[src/rtl/cpe_pkg.sv]
// Shared definitions for the data-memory load/store unit.
//   BUS_W    : data bus width
//   F3_*     : funct3 encodings for load/store size and sign
//   state_e  : controller FSM state encoding
package cpe_pkg;

  localparam int unsigned BUS_W = 32;

  localparam logic [2:0] F3_B  = 3'b000;
  localparam logic [2:0] F3_H  = 3'b001;
  localparam logic [2:0] F3_W  = 3'b010;
  localparam logic [2:0] F3_BU = 3'b100;
  localparam logic [2:0] F3_HU = 3'b101;

  typedef enum logic [1:0] {
    StIdle = 2'd0,
    StBus  = 2'd1,
    StDone = 2'd2
  } state_e;

endpackage

[src/rtl/data_mem_ctrl_if.sv]
// Registered valid/ready data bus between the load/store unit and a memory slave.
//   bus_addr_w_o    : word-aligned address
//   bus_wdata_w_o   : lane-replicated store data
//   bus_be_w_o      : byte enables
//   bus_we_w_o_h    : 1 = write
//   bus_valid_w_o_h : request valid
//   bus_ready_w_i_h : slave accept/complete, read data valid in the same cycle
//   bus_rdata_w_i   : read data
interface data_mem_ctrl_if;
  import cpe_pkg::*;

  logic [BUS_W-1:0] bus_addr_w_o;
  logic [BUS_W-1:0] bus_wdata_w_o;
  logic [3:0]       bus_be_w_o;
  logic             bus_we_w_o_h;
  logic             bus_valid_w_o_h;
  logic             bus_ready_w_i_h;
  logic [BUS_W-1:0] bus_rdata_w_i;

  modport master (
    output bus_addr_w_o,
    output bus_wdata_w_o,
    output bus_be_w_o,
    output bus_we_w_o_h,
    output bus_valid_w_o_h,
    input  bus_ready_w_i_h,
    input  bus_rdata_w_i
  );

  modport slave (
    input  bus_addr_w_o,
    input  bus_wdata_w_o,
    input  bus_be_w_o,
    input  bus_we_w_o_h,
    input  bus_valid_w_o_h,
    output bus_ready_w_i_h,
    output bus_rdata_w_i
  );

endinterface

[src/rtl/lsu_align.sv]
// Combinational alignment for the load/store unit.
//   funct3_i  : access size/sign
//   addr_lo_i : byte offset within the word
//   rd_i/wr_i : load/store request
//   st_data_i : store data from the core
//   rdata_i   : read data from the bus
//   be_o      : byte enables (all ones for loads)
//   wdata_o   : store data replicated across lanes
//   ld_data_o : extracted and extended load data
//   illegal_o : access must not be issued
module lsu_align
  import cpe_pkg::*;
(
  input  logic [2:0]       funct3_i,
  input  logic [1:0]       addr_lo_i,
  input  logic             rd_i,
  input  logic             wr_i,
  input  logic [BUS_W-1:0] st_data_i,
  input  logic [BUS_W-1:0] rdata_i,
  output logic [3:0]       be_o,
  output logic [BUS_W-1:0] wdata_o,
  output logic [BUS_W-1:0] ld_data_o,
  output logic             illegal_o
);

  logic       size_h;
  logic       size_w;
  logic       ld_ok;
  logic       st_ok;
  logic [7:0] byte_lane;
  logic [15:0] half_lane;

  always_comb begin
    size_h = (funct3_i[1:0] == 2'b01);
    size_w = (funct3_i[1:0] == 2'b10);
    ld_ok  = funct3_i inside {F3_B, F3_H, F3_W, F3_BU, F3_HU};
    st_ok  = funct3_i inside {F3_B, F3_H, F3_W};

    illegal_o = (rd_i & wr_i) | (rd_i & ~ld_ok) | (wr_i & ~st_ok) |
                (size_h & addr_lo_i[0]) | (size_w & (|addr_lo_i));
  end

  always_comb begin
    be_o    = 4'b1111;
    wdata_o = st_data_i;
    if (wr_i) begin
      unique case (funct3_i[1:0])
        2'b00: begin
          be_o    = 4'b0001 << addr_lo_i;
          wdata_o = {4{st_data_i[7:0]}};
        end
        2'b01: begin
          be_o    = 4'b0011 << {addr_lo_i[1], 1'b0};
          wdata_o = {2{st_data_i[15:0]}};
        end
        default: begin
          be_o    = 4'b1111;
          wdata_o = st_data_i;
        end
      endcase
    end
  end

  always_comb begin
    unique case (addr_lo_i)
      2'd0:    byte_lane = rdata_i[7:0];
      2'd1:    byte_lane = rdata_i[15:8];
      2'd2:    byte_lane = rdata_i[23:16];
      default: byte_lane = rdata_i[31:24];
    endcase
    half_lane = addr_lo_i[1] ? rdata_i[31:16] : rdata_i[15:0];

    unique case (funct3_i)
      F3_B:    ld_data_o = {{24{byte_lane[7]}}, byte_lane};
      F3_BU:   ld_data_o = {24'h0, byte_lane};
      F3_H:    ld_data_o = {{16{half_lane[15]}}, half_lane};
      F3_HU:   ld_data_o = {16'h0, half_lane};
      default: ld_data_o = rdata_i;
    endcase
  end

endmodule

[src/rtl/data_mem_ctrl.sv]
// Load/store unit between the core data-memory port and a valid/ready data bus.
//   clk_w_i, res_w_i_l       : clock, async active-low reset
//   mem_addr_w_i, mem_data_w_i, mem_wr_w_i_h, mem_rd_w_i_h, funct_3_w_i : core request
//   rd_data_w_o              : extended load data, valid in DONE and held after
//   stall_w_o_h              : freezes the core while an access is in flight
//   misalign_w_o_h           : one-cycle pulse for a misaligned/illegal access
//   bus_err_w_o_h            : one-cycle pulse for a bus timeout
//   bus                      : data bus master port
module data_mem_ctrl
  import cpe_pkg::*;
#(
  parameter int unsigned TIMEOUT_CYCLES = 255,
  parameter int unsigned CNT_W          = 8
) (
  input  logic                  clk_w_i,
  input  logic                  res_w_i_l,
  input  logic [BUS_W-1:0]      mem_addr_w_i,
  input  logic [BUS_W-1:0]      mem_data_w_i,
  input  logic                  mem_wr_w_i_h,
  input  logic                  mem_rd_w_i_h,
  input  logic [2:0]            funct_3_w_i,
  output logic [BUS_W-1:0]      rd_data_w_o,
  output logic                  stall_w_o_h,
  output logic                  misalign_w_o_h,
  output logic                  bus_err_w_o_h,
  data_mem_ctrl_if.master       bus
);

  localparam logic [CNT_W-1:0] CntLast = CNT_W'(TIMEOUT_CYCLES - 1);

  state_e           state_q;
  logic [CNT_W-1:0] cnt_q;
  logic [2:0]       f3_q;
  logic [1:0]       off_q;
  logic [BUS_W-1:0] addr_q;
  logic [BUS_W-1:0] wdata_q;
  logic [3:0]       be_q;
  logic             we_q;
  logic             valid_q;
  logic [BUS_W-1:0] rd_data_q;
  logic             misalign_q;
  logic             bus_err_q;

  logic             req;
  logic             in_idle;
  logic [2:0]       al_funct3;
  logic [1:0]       al_addr_lo;
  logic             al_rd;
  logic             al_wr;
  logic [3:0]       al_be;
  logic [BUS_W-1:0] al_wdata;
  logic [BUS_W-1:0] al_ld_data;
  logic             al_illegal;

  assign req     = mem_rd_w_i_h | mem_wr_w_i_h;
  assign in_idle = (state_q == StIdle);

  // The aligner sees the live request in IDLE and the captured access afterwards,
  // so load extraction does not depend on the core holding its inputs.
  assign al_funct3  = in_idle ? funct_3_w_i       : f3_q;
  assign al_addr_lo = in_idle ? mem_addr_w_i[1:0] : off_q;
  assign al_rd      = in_idle ? mem_rd_w_i_h      : ~we_q;
  assign al_wr      = in_idle ? mem_wr_w_i_h      : we_q;

  lsu_align u_lsu_align (
    .funct3_i  (al_funct3),
    .addr_lo_i (al_addr_lo),
    .rd_i      (al_rd),
    .wr_i      (al_wr),
    .st_data_i (mem_data_w_i),
    .rdata_i   (bus.bus_rdata_w_i),
    .be_o      (al_be),
    .wdata_o   (al_wdata),
    .ld_data_o (al_ld_data),
    .illegal_o (al_illegal)
  );

  always_ff @(posedge clk_w_i or negedge res_w_i_l) begin
    if (!res_w_i_l) begin
      state_q    <= StIdle;
      cnt_q      <= '0;
      f3_q       <= '0;
      off_q      <= '0;
      addr_q     <= '0;
      wdata_q    <= '0;
      be_q       <= '0;
      we_q       <= 1'b0;
      valid_q    <= 1'b0;
      rd_data_q  <= '0;
      misalign_q <= 1'b0;
      bus_err_q  <= 1'b0;
    end else begin
      misalign_q <= 1'b0;
      bus_err_q  <= 1'b0;
      unique case (state_q)
        StIdle: begin
          if (req) begin
            if (al_illegal) begin
              state_q    <= StDone;
              misalign_q <= 1'b1;
              rd_data_q  <= '0;
            end else begin
              state_q <= StBus;
              valid_q <= 1'b1;
              we_q    <= mem_wr_w_i_h;
              be_q    <= al_be;
              addr_q  <= {mem_addr_w_i[BUS_W-1:2], 2'b00};
              wdata_q <= mem_wr_w_i_h ? al_wdata : '0;
              f3_q    <= funct_3_w_i;
              off_q   <= mem_addr_w_i[1:0];
              cnt_q   <= '0;
            end
          end
        end
        StBus: begin
          // Ready wins over an expiring timeout in the same cycle.
          if (bus.bus_ready_w_i_h) begin
            valid_q   <= 1'b0;
            rd_data_q <= we_q ? '0 : al_ld_data;
            state_q   <= StDone;
          end else if ((TIMEOUT_CYCLES != 0) && (cnt_q == CntLast)) begin
            valid_q   <= 1'b0;
            rd_data_q <= '0;
            bus_err_q <= 1'b1;
            state_q   <= StDone;
          end else begin
            cnt_q <= cnt_q + 1'b1;
          end
        end
        StDone: begin
          state_q <= StIdle;
        end
        default: begin
          state_q <= StIdle;
        end
      endcase
    end
  end

  // Gated by reset so an abandoned access releases the core immediately.
  assign stall_w_o_h = res_w_i_l & ((in_idle & req) | (state_q == StBus));

  assign rd_data_w_o     = rd_data_q;
  assign misalign_w_o_h  = misalign_q;
  assign bus_err_w_o_h   = bus_err_q;

  assign bus.bus_addr_w_o    = addr_q;
  assign bus.bus_wdata_w_o   = wdata_q;
  assign bus.bus_be_w_o      = be_q;
  assign bus.bus_we_w_o_h    = we_q;
  assign bus.bus_valid_w_o_h = valid_q;

endmodule

[src/flat_wrapper.sv]
// flat-port wrapper written by rule: the top's interface ports become plain ports
module data_mem_ctrl_flat import cpe_pkg::*;
#(
  parameter int unsigned TIMEOUT_CYCLES = 255,
  parameter int unsigned CNT_W          = 8
)
  (clk_w_i, res_w_i_l, mem_addr_w_i, mem_data_w_i, mem_wr_w_i_h, mem_rd_w_i_h, funct_3_w_i, rd_data_w_o, stall_w_o_h, misalign_w_o_h, bus_err_w_o_h, bus_bus_addr_w_o, bus_bus_wdata_w_o, bus_bus_be_w_o, bus_bus_we_w_o_h, bus_bus_valid_w_o_h, bus_bus_ready_w_i_h, bus_bus_rdata_w_i);
  data_mem_ctrl_if bus_i ();
  input  logic clk_w_i;
  input  logic res_w_i_l;
  input  logic [BUS_W-1:0] mem_addr_w_i;
  input  logic [BUS_W-1:0] mem_data_w_i;
  input  logic mem_wr_w_i_h;
  input  logic mem_rd_w_i_h;
  input  logic [2:0] funct_3_w_i;
  output logic [BUS_W-1:0] rd_data_w_o;
  output logic stall_w_o_h;
  output logic misalign_w_o_h;
  output logic bus_err_w_o_h;
  output wire logic [$bits(bus_i.bus_addr_w_o)-1:0] bus_bus_addr_w_o;
  output wire logic [$bits(bus_i.bus_wdata_w_o)-1:0] bus_bus_wdata_w_o;
  output wire logic [$bits(bus_i.bus_be_w_o)-1:0] bus_bus_be_w_o;
  output wire logic [$bits(bus_i.bus_we_w_o_h)-1:0] bus_bus_we_w_o_h;
  output wire logic [$bits(bus_i.bus_valid_w_o_h)-1:0] bus_bus_valid_w_o_h;
  input wire logic [$bits(bus_i.bus_ready_w_i_h)-1:0] bus_bus_ready_w_i_h;
  input wire logic [$bits(bus_i.bus_rdata_w_i)-1:0] bus_bus_rdata_w_i;
  assign bus_bus_addr_w_o = bus_i.bus_addr_w_o;
  assign bus_bus_wdata_w_o = bus_i.bus_wdata_w_o;
  assign bus_bus_be_w_o = bus_i.bus_be_w_o;
  assign bus_bus_we_w_o_h = bus_i.bus_we_w_o_h;
  assign bus_bus_valid_w_o_h = bus_i.bus_valid_w_o_h;
  assign bus_i.bus_ready_w_i_h = bus_bus_ready_w_i_h;
  assign bus_i.bus_rdata_w_i = bus_bus_rdata_w_i;
  data_mem_ctrl #(.TIMEOUT_CYCLES(TIMEOUT_CYCLES), .CNT_W(CNT_W)) u_core (.clk_w_i(clk_w_i), .res_w_i_l(res_w_i_l), .mem_addr_w_i(mem_addr_w_i), .mem_data_w_i(mem_data_w_i), .mem_wr_w_i_h(mem_wr_w_i_h), .mem_rd_w_i_h(mem_rd_w_i_h), .funct_3_w_i(funct_3_w_i), .rd_data_w_o(rd_data_w_o), .stall_w_o_h(stall_w_o_h), .misalign_w_o_h(misalign_w_o_h), .bus_err_w_o_h(bus_err_w_o_h), .bus(bus_i));
endmodule
[config.mk]
export PLATFORM = asap7
export DESIGN_NAME = data_mem_ctrl_flat
export DESIGN_NICKNAME = d
export VERILOG_FILES = /design/src/rtl/cpe_pkg.sv /design/src/rtl/data_mem_ctrl_if.sv /design/src/rtl/lsu_align.sv /design/src/rtl/data_mem_ctrl.sv /design/src/flat_wrapper.sv
export SDC_FILE = /design/constraint.sdc
export NUM_CORES = 1
export LEC_CHECK = 0
export BUFFER_PORTS_ARGS = -buffer_cell BUFx2_ASAP7_75t_R
export CORE_MARGIN = 0.75
export CORE_UTILIZATION = 50
export CORNER = TC
export DETAILED_ROUTE_END_ITERATION = 10
export PLACE_DENSITY = 0.84
export SYNTH_ARGS = -nofsm -noshare
export SYNTH_HDL_FRONTEND = slang
export SYNTH_SLANG_ARGS = --single-unit
[constraint.sdc]
# times in ps, capacitances in fF
create_clock -name clk_w_i -period 453 [get_ports clk_w_i]
set_clock_uncertainty 15 [all_clocks]
set_input_delay 135.9 -clock clk_w_i [delete_from_list [all_inputs] [get_ports clk_w_i]]
set_output_delay 135.9 -clock clk_w_i [all_outputs]
set_load 0.5 [all_outputs]
# Word-level counts from Yosys, hierarchy flattened
# Cells that the tools add are included.
[totals]
register_bits = 117
inputBits = 104
word_cells = 100
[classes]
bitwise = 17
n_mux = 39
n_addsub = 1
n_eq_ne = 16
n_reduce_logical = 13
n_shift = 2
[op_table]
columns = ["cell", "count"]
rows = [
  ["two-way mux 32 bit", 7],
  ["one-hot mux 32 bit (2 select lines)", 2],
  ["one-hot mux 32 bit (4 select lines)", 1],
  ["two-way mux 8 bit", 4],
  ["one-hot mux 8 bit (3 select lines)", 1],
  ["two-way mux 16 bit", 1],
  ["one-hot mux 8 bit (2 select lines)", 1],
  ["two-way mux 1 bit", 12],
  ["two-way mux 2 bit", 5],
  ["adder 8 x 1 -> 8 bit (second input constant)", 1],
  ["equality test 8 bit (second input constant)", 1],
  ["inequality test 2 bit (second input constant)", 4],
  ["one-hot mux 4 bit (2 select lines)", 1],
  ["AND reduction 4 bit", 2],
  ["bitwise AND 1 bit", 7],
  ["equality test 2 x 1 -> 1 bit (second input constant)", 3],
  ["equality test 3 bit (second input constant)", 2],
  ["logical NOT 2 bit", 3],
  ["OR 1 bit", 6],
  ["AND reduction 5 bit", 1],
  ["nonzero test 5 bit", 1],
  ["equality test 2 bit (second input constant)", 2],
  ["two-way mux 4 bit", 1],
  ["inverter 1 bit", 4],
  ["other kinds (15)", 15],
]

# Longest topological paths before layout
# Gate-level depths: netlist of the first run.
[depth]
depth_word = 13
mapped_depth = 10

# Hierarchy
# A second synthesis of the first run with hierarchy kept.
[unflattened]
cells_unflattened = 678
area_unflattened_um2 = 93.983
[by_module_without_submodules]
columns = ["module", "area_each_um2", "seq_area_each_um2", "cells_per_inst", "n_inst"]
rows = [
  ["data_mem_ctrl", 73.337, 44.352, 463, 1],
  ["lsu_align", 20.645, 0.000, 215, 1],
]

# Worst setup path before layout of the first run
# Ideal clock, no wire load.
[synth_path]
path_type = "input port to flip-flop"
from = "input mem_addr_w_i[1]"
to = "register u_core.rd_data_q[12], in the netlist u_core.rd_data_w_o[12]"
path_buffers = 1
arrival_ps = 374.9
path_stages = 7
slack_ps = 34.6
cell_sequence = "NAND3x2 > NAND2x2 > OA211x2 > OR4x2 > BUFx5 > OA211x2 > OAI22x1"
[synth_via]
elab_chain_len = 7
[synth_rtl]
columns = ["element", "line_no", "text"]
rows = [
  ["from (decl)", "flat_wrapper.sv:11", "input logic [BUS_W-1:0] mem_addr_w_i;"],
  ["two-way mux 2 bit *", "data_mem_ctrl.sv:61", "assign al_addr_lo = in_idle ? mem_addr_w_i[1:0] : off_q;"],
  ["equality test 2 bit (tied with other cells)", "lsu_align.sv:65", "unique case (addr_lo_i)"],
  ["one-hot mux 8 bit (3 select lines)", "lsu_align.sv:65", ""],
  ["one-hot mux 32 bit (4 select lines)", "lsu_align.sv:73", "unique case (funct3_i)"],
  ["two-way mux 32 bit", "data_mem_ctrl.sv:119", "rd_data_q <= we_q ? '0 : al_ld_data;"],
  ["two-way mux 32 bit", "data_mem_ctrl.sv:117", "if (bus.bus_ready_w_i_h) begin"],
  ["one-hot mux 32 bit (2 select lines)", "data_mem_ctrl.sv:95", "unique case (state_q)"],
  ["to (signal assigned)", "data_mem_ctrl.sv:119", ""],
  ["to (decl)", "data_mem_ctrl.sv:40", "logic [BUS_W-1:0] rd_data_q;"],
]
# Mark *: on every way between the ends. The rest lies on a longest branch, timed or not.
# A chain may end at the register's enable or synchronous reset.

# Worst setup path after layout of the first run
[layout_path]
from = "register u_core.state_q[1]"
to = "register u_core.addr_q[20], in the netlist u_core.bus.bus_addr_w_o[20]"
[layout_via]
elab_chain_len = 12
[layout_rtl]
columns = ["element", "line_no", "text"]
rows = [
  ["from (decl)", "data_mem_ctrl.sv:31", "state_e state_q;"],
  ["from (signal assigned)", "data_mem_ctrl.sv:80", "state_q <= StIdle;"],
  ["from (signal assigned)", "data_mem_ctrl.sv:99", "state_q <= StDone;"],
  ["from (signal assigned)", "data_mem_ctrl.sv:103", "state_q <= StBus;"],
  ["logical NOT 2 bit *", "data_mem_ctrl.sv:56, data_mem_ctrl.sv:95", ""],
  ["two-way mux 3 bit", "data_mem_ctrl.sv:60", "assign al_funct3 = in_idle ? funct_3_w_i : f3_q;"],
  ["equality test 3 x 1 -> 1 bit (tied with other cells)", "lsu_align.sv:36, lsu_align.sv:37", ""],
  ["nonzero test 5 bit", "lsu_align.sv:36", "ld_ok = funct3_i inside {F3_B, F3_H, F3_W, F3_BU, F3_HU};"],
  ["inverter 1 bit", "lsu_align.sv:39", "illegal_o = (rd_i & wr_i) | (rd_i & ~ld_ok) | (wr_i & ~st_ok) |"],
  ["bitwise AND 1 bit", "lsu_align.sv:39", ""],
  ["OR 1 bit (3 in series)", "lsu_align.sv:39", ""],
  ["OR 1 bit", "lsu_align.sv:40", "(size_h & addr_lo_i[0]) | (size_w & (|addr_lo_i));"],
  ["inverter 1 bit (no line)", "n/a", ""],
  ["AND reduction 3 bit (no line) *", "n/a", ""],
  ["to (signal assigned)", "data_mem_ctrl.sv:107", "addr_q <= {mem_addr_w_i[BUS_W-1:2], 2'b00};"],
  ["to (decl)", "data_mem_ctrl.sv:35", "logic [BUS_W-1:0] addr_q;"],
]
# Marks and branches as above.

==> results.md, run 1 <==
- Residual DRC: 0
- Switch share: 41.9%
- Gr usage total: 12.2%
- Reg2reg start: u_core.state_q[1]
- Max VDD drop: 0.00623 V
- Drt pass-1 iters: 4
- Nets: 1138
- Slew headroom: 24.9%
- Die Area: 240 um^2
- Placed Area: 120 um^2
- Placed Cells: 1116
- Vias in the first global route: 7516
- FILL cells: 1031
- Overall power: 1.95 mW
- # port buffers: 206
- # Post-CTS Setup Buffers: 0
- Via-to-Cell Ratio: 7.19
- Clk slew on worst S/H paths: 15 ps
- Worst r2r path cells: 7
- Hold_ws: 39.1 ps
- I/O Pins: 209
- RSZ-0062 raised after global routing: false
- Critical-path top delay cell: DFFASRHQNx1
- Number of routed nets with antenna violations: 0
- Fin Setup TNS: 0 ps
- Critical Path RT: 500 ps
- CP arrival: 482 ps
- Via count: 8258
- CTS Buf Count: 17
- FF+latch count, synth: 117
- Pint: 1.13 mW
- Largest stage delay, worst path: 93 ps
- Yosys cell types: 43
- Final wirelength: 2410 um
- Post-Synthesis Cells: 712
- Cell area after layout: 125 um^2
- Clk pwr share: 16.0%
- CP cell instances: NAND2x1, AND2x2, AO221x1, AOI21x1, BUFx3, AND4x1, AO21x1
- Multi-input gate area: 43.6 um^2
- Synthesized area per cell: 0.138 um^2
- Fmax: 2300 MHz
- Final worst slack: 17.6 ps
- First-pass GRT wire length: 3790 um
- Rows: 51
- FF-to-FF End: u_core.bus.bus_addr_w_o[20]
- CP Class: flip-flop to flip-flop
- Worst-margin pin slew: 240 ps
- Most frequent cells in the layout: BUFx2, INVx1, DFFASRHQNx1, TIEHIx1, AO21x1
- Pre-CTS WS: 14.4 ps
- Final estimated routing congestion in global placement: 0.606
- HP Class: input pin to async pin
- Cts-stage hold buffer count: 0
- Hold Fails Final Rpt: 0
- Latest clock arrival within the worst-skew pair: 83 ps
- Ys Warns: 1
- Critical Path Fanout Max: 29
- HPWL Detailed: 1830 um
- Largest net degree at the start of global routing: 103
- Setup crit end kind: flip-flop
- Root Buffer: BUFx4
- Pins Over Slew Limit: 0
- CP Launch Type: flip-flop
- Area of the core: 193 um^2
- Layout Utilization: 64.9%
- Cell Pwr Density: 15600 nW/um^2
- CTS tree: built
- Sw Pwr: 818 uW
- Final Critical Period: 435 ps
- Initial Utilization: 50.9%
- Period utilization: 96.1%
- Mapped Area: 98.1 um^2
- Area Overhead vs Synth: 27.4%
- Die outline width: 15.5 um
- Slack of the worst reg-to-reg path: 18 ps
- Number of gates resized after CTS: 0
- Seq pwr share: 26.2%
- # clock sinks: 117
- Ant diodes: 0
- CTS H-tree lvls: 4
- Final setup fails: 0
- Non-filler cells, final: 1148
- Commonest non-fill, non-tap cell in the layout: BUFx2
- Layout cell share with drive strength beyond 1: 34.0%
- DR iter-0 viols: 219
- Remaining global-route overflow: 0
- Status: finished clean
- Longest Clk Path Bufs: 2
- Max Cap Viol: 0
- Seq/Total Area, Yosys: 45.2%
- Leakage: 87.8 nW
- Die span in y: 15.5 um
- Reg area: 44.4 um^2
- Comb pwr share: 57.8%
- DR WL/cell: 2.10 um
-- cells by family (layout without fill, tap and decap cells) --
kind of cell / count (synthesis) / count (layout) / synth area share, %
other: 2 / 119 / 0.0892
AO/OA/AOI/OAI: 249 / 249 / 28.0
buffers and inverters: 179 / 396 / 10.2
AND/OR/NAND/NOR: 165 / 165 / 16.4
flip-flops: 117 / 117 / 45.2
-- synth_stat cells, drive strengths merged --
cell,instances,area (um^2)
AND2,13,1.25
AND3,37,3.35
AND4,36,3.69
AND5,5,0.583
AO21,105,9.19
AO211,1,0.233
AO22,26,3.67
AO221,6,0.875
AO222,6,1.05
AO31,1,0.233
AO32,17,1.98
AOI21,44,5.13
AOI221,2,0.408
BUF,50,4.37
DFFASRHQN,117,44.4
INV,129,5.67
NAND2,27,2.42
NAND3,4,0.904
NOR2,6,0.525
NOR3,1,0.160
OA21,19,1.94
OA211,11,1.28
OAI21,4,0.467
OAI22,7,1.02
OR2,13,1.14
OR3,20,1.75
OR4,2,0.219
OR5,1,0.117
TIEHI,1,0.0437
TIELO,1,0.0437
-- sequential cells by signal, summed over array words and instances, names as in the netlist, 2 cells and up --
| name | cells |
|---|---|
| u_core.bus.bus_wdata_w_o | 32 |
| u_core.cnt_q | 8 |
| u_core.bus.bus_be_w_o | 4 |
| u_core.off_q | 2 |
| u_core.rd_data_w_o | 32 |
| u_core.state_q | 2 |
| u_core.bus.bus_addr_w_o | 30 |
| u_core.f3_q | 3 |
-- final cells by class --
class,instances,share of cell area (%)
Clock buffer,17,2.70
Multi-Input combinational cell,414,34.9
Clock inverter,14,1.34
Tap cell,102,2.38
Timing Repair Buffer,236,14.5
Tie cell,119,4.17
Inverter,129,4.54
Sequential cell,117,35.5
-- critical path, delay by kind of cell (launching register included) --
family,cells,cell delay [ps]
simple gates,3,147
compound gates,3,94
flops,1,93
buf+inv,1,55
-- worst max-delay path by stage --
stage	end	depth (start not counted)	start	slack, ps
6_report	u_core.bus.bus_addr_w_o[20]	7	u_core.state_q[1]	18
5_1_grt	u_core.bus.bus_addr_w_o[25]	7	u_core.state_q[1]	6
4_1_cts	stall_w_o_h	5	u_core.state_q[0]	3
3_5_place_dp	u_core.rd_data_w_o[31]	8	mem_addr_w_i[0]	14
3_3_place_gp	u_core.rd_data_w_o[24]	8	mem_addr_w_i[0]	21
2_1_floorplan	u_core.rd_data_w_o[12]	7	mem_addr_w_i[1]	35
-- power groups by stage --
stage	sequential [mW]	clock (mW)	combinational, mW
floorplan	0.507	0	0.879
global placement	0.517	0	1.11
detailed placement	0.518	0	1.11
CTS	0.512	0.314	1.12
global route	0.517	0.326	1.18
finish	0.511	0.312	1.13
-- layer usage --
layer  vias to the layer above  track usage, %  routed length, um
M7                           -               0                  0
M6                           0               0                  0
M5                           0            4.48                133
M4                         150            3.03                318
M3                         751            23.5               1140
M2                        4350            29.0                818
M1                        3007               -                  -
No activity file was read; power rests on OpenSTA's default activity.
==> inputs of run 2 (changes only) <==
Clock period 453 ps to 490 ps, I/O delays scaled along.
==> results.md, run 2 (synthesis gave the netlist of run 1 again) <==
- I/O Pins: 209 (unchanged)
- # port buffers: 206 (unchanged)
- Placed Cells: 1110 (-0.54%)
- Drt pass-1 iters: 4 (unchanged)
- Largest stage delay, worst path: 90 ps (-3 ps)
- Hold_ws: 42.0 ps (+2.91 ps)
- RSZ-0062 raised after global routing: false
- # Post-CTS Setup Buffers: 0 (unchanged)
- Critical Path Fanout Max: 33 (+14%)
- Crit path buffers/inverters: 1 (unchanged)
- HP Class: flip-flop to flip-flop
- CP Launch Type: flip-flop
- CP cell instances: NAND2x1, AND2x2, AO221x1, AOI21x1, BUFx3, AND3x4, AO32x1
- FILL cells: 1040 (+0.87%)
- Nets: 1131 (-0.62%)
- Residual DRC: 0 (unchanged)
- Rows: 51 (unchanged)
- Root Buffer: BUFx4
- DR WL/cell: 2.12 um (+0.98%)
- Status: finished clean
- CTS Buf Count: 17 (unchanged)
- Gr usage total: 12.1% (-0.074 points)
- Via-to-Cell Ratio: 7.37 (+2.4%)
- DR iter-0 viols: 268 (+22%)
- Overall power: 1.81 mW (-6.9%)
- Vias in the first global route: 7509 (-0.093%)
- Critical-path top delay cell: DFFASRHQNx1
- Pre-CTS WS: 34.3 ps (+20.0 ps)
- Hold Fails Final Rpt: 0 (unchanged)
- Area Overhead vs Synth: 27.1%
- Fin Setup TNS: 0 ps (unchanged)
- CP arrival: 492 ps (+10 ps)
- Pins Over Slew Limit: 0 (unchanged)
- Most frequent cells in the layout: BUFx2, INVx1, DFFASRHQNx1, TIEHIx1, AO21x1
- Number of routed nets with antenna violations: 0 (unchanged)
- Die span in y: 15.5 um (unchanged)
- Layout cell share with drive strength beyond 1: 33.7% (-0.38 points)
- Crit path max-delay family: simple AND/OR/NAND/NOR gates
- Slew headroom: 37.5% (+13 points)
- Period utilization: 90.8% (-5.3 points)
- Final setup fails: 0 (unchanged)
- CP Class: flip-flop to flip-flop
- Die Area: 240 um^2 (unchanged)
- Slack of the worst reg-to-reg path: 45 ps (+27 ps)
- Commonest non-fill, non-tap cell in the layout: BUFx2
- # clock sinks: 117 (unchanged)
- Worst-margin pin slew: 200 ps (-40.6 ps)
- Area of the core: 193 um^2 (unchanged)
- Largest net degree at the start of global routing: 104 (+0.97%)
- Final wirelength: 2420 um (+0.46%)
- CTS H-tree lvls: 4 (unchanged)
- Max Cap Viol: 0 (unchanged)
- Non-filler cells, final: 1142 (-0.52%)
- Final estimated routing congestion in global placement: 0.600 (-0.99%)
- Remaining global-route overflow: 0 (unchanged)
- Number of gates resized after CTS: 0 (unchanged)
- Clk slew on worst S/H paths: 15 ps (about the same)
- Fmax: 2250 MHz (-2.2%)
- HPWL Detailed: 1810 um (-0.73%)
- Final worst slack: 45.0 ps (+27.4 ps)
- Latest clock arrival within the worst-skew pair: 83 ps (about the same)
- Die outline width: 15.5 um (unchanged)
- Cts-stage hold buffer count: 0 (unchanged)
- Cell Pwr Density: 14600 nW/um^2 (-6.7%)
- Final Critical Period: 445 ps (+9.60 ps)
- Ant diodes: 0 (unchanged)
- Critical Path RT: 537 ps (+37 ps)
- First-pass GRT wire length: 3780 um (-0.29%)
- CTS tree: built
- Longest Clk Path Bufs: 2 (unchanged)
- Initial Utilization: 50.9% (unchanged)
- Via count: 8412 (+1.9%)
- Max VDD drop: 0.00532 V (-15%)
- Setup crit end kind: flip-flop
- Leakage: 87.3 nW (-0.54%)
==> run 2: worst reg2reg max path, delay by kind of cell (launching register included) <==
family,cells,stage delay [ps]
buf+inv,1,37
simple gates,3,160
compound gates,3,124
flops,1,90
==> run 2: through the flow <==
stage / instance area [um^2] / util, %
2_1_floorplan: 103 / -
4_1_cts: 125 / 64.7
3_5_place_dp: 119 / 61.8
3_3_place_gp: 119 / 61.8
5_1_grt: 125 / 64.7
6_report: 125 / 64.7
==> run 2: power by group <==
part           total (mW)  switching, mW  internal [mW]
Sequential          0.473         0.0560          0.417
Clock               0.317          0.132          0.185
Combinational        1.02          0.565          0.459
Total                1.81          0.753           1.06
==> run 2: path summary, 6_finish.rpt <==
check	from	endpoint	cells past startpoint
setup / recovery	u_core.state_q[1]	u_core.bus.bus_wdata_w_o[12]	7
hold / removal	u_core.rd_data_w_o[13]	u_core.rd_data_w_o[13]	1
setup reg to reg	u_core.state_q[1]	u_core.bus.bus_wdata_w_o[12]	7
hold reg to reg	u_core.rd_data_w_o[13]	u_core.rd_data_w_o[13]	1
max in group asynchronous	res_w_i_l	u_core.bus.bus_addr_w_o[6]	2
min in group asynchronous	res_w_i_l	u_core.rd_data_w_o[27]	1
==> run 2: final cells by class <==
| cell class | instances | area [um^2] | area share [%] |
|---|---|---|---|
| tie | 119 | 5.21 | 4.17 |
| tap | 102 | 2.97 | 2.39 |
| clock buffer | 21 | 4.13 | 3.31 |
| multi-input combinational | 414 | 43.6 | 35.0 |
| clock inverter | 11 | 1.49 | 1.19 |
| inverter | 129 | 5.67 | 4.55 |
| sequential | 117 | 44.4 | 35.6 |
| timing repair buffer | 229 | 17.3 | 13.9 |
==> run 2: metal layers <==
layer  up-vias  global-route usage [%]  routed length, um
M6           0                       0                  0
M4         168                    3.75                338
M1        2995                       -                  -
M7           -                       0                  0
M2        4446                    28.1                801
M5           0                    4.21                127
M3         803                    23.6               1150
==> inputs of run 3 (changes only) <==
Settings changed: CTS_CLUSTER_DIAMETER set to 30, PLACE_DENSITY 0.84 to 0.85, SYNTH_HIERARCHICAL set to 1, SYNTH_MINIMUM_KEEP_SIZE set to 0.
==> results.md, run 3 <==
- Slew headroom: 25.8% (-12 points)
- DR iter-0 viols: 244 (-9.0%)
- Cts-stage hold buffer count: 0 (unchanged)
- Setup crit end kind: flip-flop
- Top cell type's share of synthesized area: 47.2% (+2.0 points)
- Post-synth top flop: DFFASRHQNx1
- Status: finished clean
- RSZ-0062 raised after global routing: false
- Final estimated routing congestion in global placement: 0.586 (-2.3%)
- Via-to-Cell Ratio: 6.73 (-8.7%)
- DR WL/cell: 1.98 um (-6.8%)
- Hold worst-path end: u_core/bus.bus_valid_w_o_h
- Seq pwr share: 26.3% (+0.2 points)
- Number of gates resized after CTS: 0 (unchanged)
- Reg2reg start: u_core/state_q[0]
- Nets: 1086 (-4.0%)
- Vias in the first global route: 6783 (-9.7%)
- # Post-CTS Setup Buffers: 0 (unchanged)
- Hold wc startpoint: u_core/bus.bus_valid_w_o_h
- Critical Path RT: 549 ps (+11 ps)
- Max Cap Viol: 0 (unchanged)
- Worst-margin pin slew: 237 ps (+37.5 ps)
- Slack of the worst reg-to-reg path: 59 ps (+14 ps)
- HPWL Detailed: 1590 um (-12%)
- CTS tree: built
- Hold Fails Final Rpt: 0 (unchanged)
- Largest stage delay, worst path: 61 ps (-29 ps)
- Most frequent cells in the layout: BUFx2, DFFASRHQNx1, TIEHIx1
- CP arrival: 489 ps (-3 ps)
- Synthesized area per cell: 0.139 um^2 (+0.63%)
- Initial Utilization: 51.0% (about the same)
- Die span in y: 15.2 um (-1.9%)
- Ys Warns: 34 (+33)
- Rows: 50 (-2.0%)
- CP cell instances: AND2x2, NOR2x1, AO21x2, XOR2x2, AO21x1, AO21x1, INVx1, OA211x2, BUFx6f, AND2x2, AO21x1
- HP Class: flip-flop to flip-flop
- Most Frequent Cell on Critical Path: AO21x1
- Remaining global-route overflow: 0 (unchanged)
- Switch share: 38.1% (-3.4 points)
- Seq/Total Area, Yosys: 47.2% (+2.0 points)
- # port buffers: 206 (unchanged)
- Via count: 7366 (-12%)
- Fin Setup TNS: 0 ps (unchanged)
- Leakage: 85.1 nW (-2.5%)
- CTS H-tree lvls: 4 (unchanged)
- Worst r2r path cells: 11 (+4)
- Die Area: 231 um^2 (-3.8%)
- Layout Utilization: 64.8% (about the same)
- Clk slew on worst S/H paths: 15 ps (about the same)
- CP Launch Type: flip-flop
- Period utilization: 87.9% (-2.9 points)
- Mapped Area: 94.0 um^2 (-4.2%)
- Final setup fails: 0 (unchanged)
- Comb pwr share: 57.0% (+0.6 points)
- Commonest non-fill, non-tap cell in the layout: BUFx2
- FF-to-FF End: u_core/bus.bus_addr_w_o[6]
- FF+latch count, synth: 117 (unchanged)
- Layout cell share with drive strength beyond 1: 43.5% (+9.9 points)
- Yosys cell types: 39 (-9.3%)
- Longest Clk Path Bufs: 2 (unchanged)
- Number of routed nets with antenna violations: 0 (unchanged)
- Overall power: 1.84 mW (+1.2%)
- Final wirelength: 2160 um (-11%)
- Pins Over Slew Limit: 0 (unchanged)
- Count leader, synth: DFFASRHQNx1
- Critical Path Fanout Max: 44 (+33%)
- Top post-synthesis cells by area: DFFASRHQNx1, AO21x1, AND2x2
- Async SR Flop Fraction: 100% (unchanged)
- Post-Synthesis Cells: 678 (-4.8%)
- Max VDD drop: 0.00841 V (+58%)
- Fmax: 2320 MHz (+3.3%)
- Ant diodes: 0 (unchanged)
- I/O Pins: 209 (unchanged)
- Critical-path top delay cell: DFFASRHQNx1
- Worst hold stages: 1 (unchanged)
- Sw Pwr: 699 uW (-7.1%)
- Root Buffer: BUFx4
- Clk pwr share: 16.7% (-0.8 points)
- Synth cell count leaders: DFFASRHQNx1, INVx1, AO21x1, AND2x2, BUFx2
- Latest clock arrival within the worst-skew pair: 84 ps (about the same)
- First-pass GRT wire length: 3340 um (-12%)
- Area of the core: 184 um^2 (-4.2%)
- Drt pass-1 iters: 4 (unchanged)
- Die outline width: 15.2 um (-1.9%)
- # clock sinks: 117 (unchanged)
- Synth area leader: DFFASRHQNx1
- Area Overhead vs Synth: 27.1% (about the same)
- Final Critical Period: 431 ps (-14.2 ps)
- CP Class: flip-flop to flip-flop
- Largest net degree at the start of global routing: 118 (+13%)
- Cell Pwr Density: 15400 nW/um^2 (+5.6%)
- CTS Buf Count: 17 (unchanged)
- Pint: 1.14 mW (+7.1%)
- Residual DRC: 0 (unchanged)
- Gr usage total: 11.4% (-0.75 points)
[run 3: final cells by class]
cell class	count	area, um^2
fillers	990	65.0
flip-flops and latches	117	44.4
multi-input cells	387	39.9
repair buffers	222	16.7
inverters	118	5.26
tie cells	119	5.21
clock buffers	19	3.75
well taps	100	2.92
clock inverters	13	1.40
[run 3: worst max-delay path by stage]
stage | startpoint | cells after the start | endpoint
2_1_floorplan | mem_wr_w_i_h | 13 | u_core/cnt_q[7]
3_3_place_gp | mem_wr_w_i_h | 12 | u_core/cnt_q[7]
3_5_place_dp | mem_wr_w_i_h | 12 | u_core/cnt_q[7]
4_1_cts | u_core/state_q[0] | 11 | u_core/cnt_q[5]
5_1_grt | u_core/state_q[0] | 11 | u_core/cnt_q[5]
6_report | u_core/state_q[0] | 11 | u_core/bus.bus_addr_w_o[6]
[run 3: power groups by stage]
| stage | sequential [mW] | combinational (mW) | clock (mW) |
|---|---|---|---|
| final | 0.483 | 1.05 | 0.306 |
| after CTS | 0.483 | 1.05 | 0.307 |
| after global placement | 0.486 | 1.03 | 0 |
| after global routing | 0.488 | 1.10 | 0.317 |
| after floorplan | 0.482 | 0.847 | 0 |
| after detailed placement | 0.488 | 1.04 | 0 |
[run 3: critical path, delay by kind of cell, from the launching register on]
kind / cells / cell delay [ps]
AOI/OAI and AO/OA: 5 / 145
xor gates and xnor gates: 1 / 36
buffers and inverters: 2 / 47
DFF: 1 / 61
and+or+nand+nor: 3 / 98
[run 3: cell families after synthesis]
family / count (synthesis) / share of synthesized area, %
other: 2 / 0.0931
buffers and inverters: 172 / 10.3
XOR/XNOR: 1 / 0.171
AO/OA/AOI/OAI: 218 / 26.0
AND/OR/NAND/NOR: 168 / 16.3
flip-flops: 117 / 47.2
[run 3: metal layers]
layer / GRT usage (%) / wire length (um) / up-vias
M2: 27.0 / 778 / 3910
M3: 21.0 / 988 / 576
M6: 0 / 0 / 2
M4: 3.59 / 251 / 145
M5: 4.91 / 144 / 2
M1: - / - / 2731
M7: 0 / 0 / -
[run 3: stage by stage]
stage | area [um^2] | hold slack, ps | cells | worst slack [ps]
2_1_floorplan | 99.2 | 40.1 | 795 | 3.32
3_3_place_gp | 114 | 43.9 | 1063 | 13.2
3_5_place_dp | 114 | 44.5 | 1063 | 9.95
4_1_cts | 119 | 44.1 | 1095 | 61.7
5_1_grt | 119 | 44.9 | 1095 | 45.1
6_report | 119 | 43.5 | 1095 | 59.1
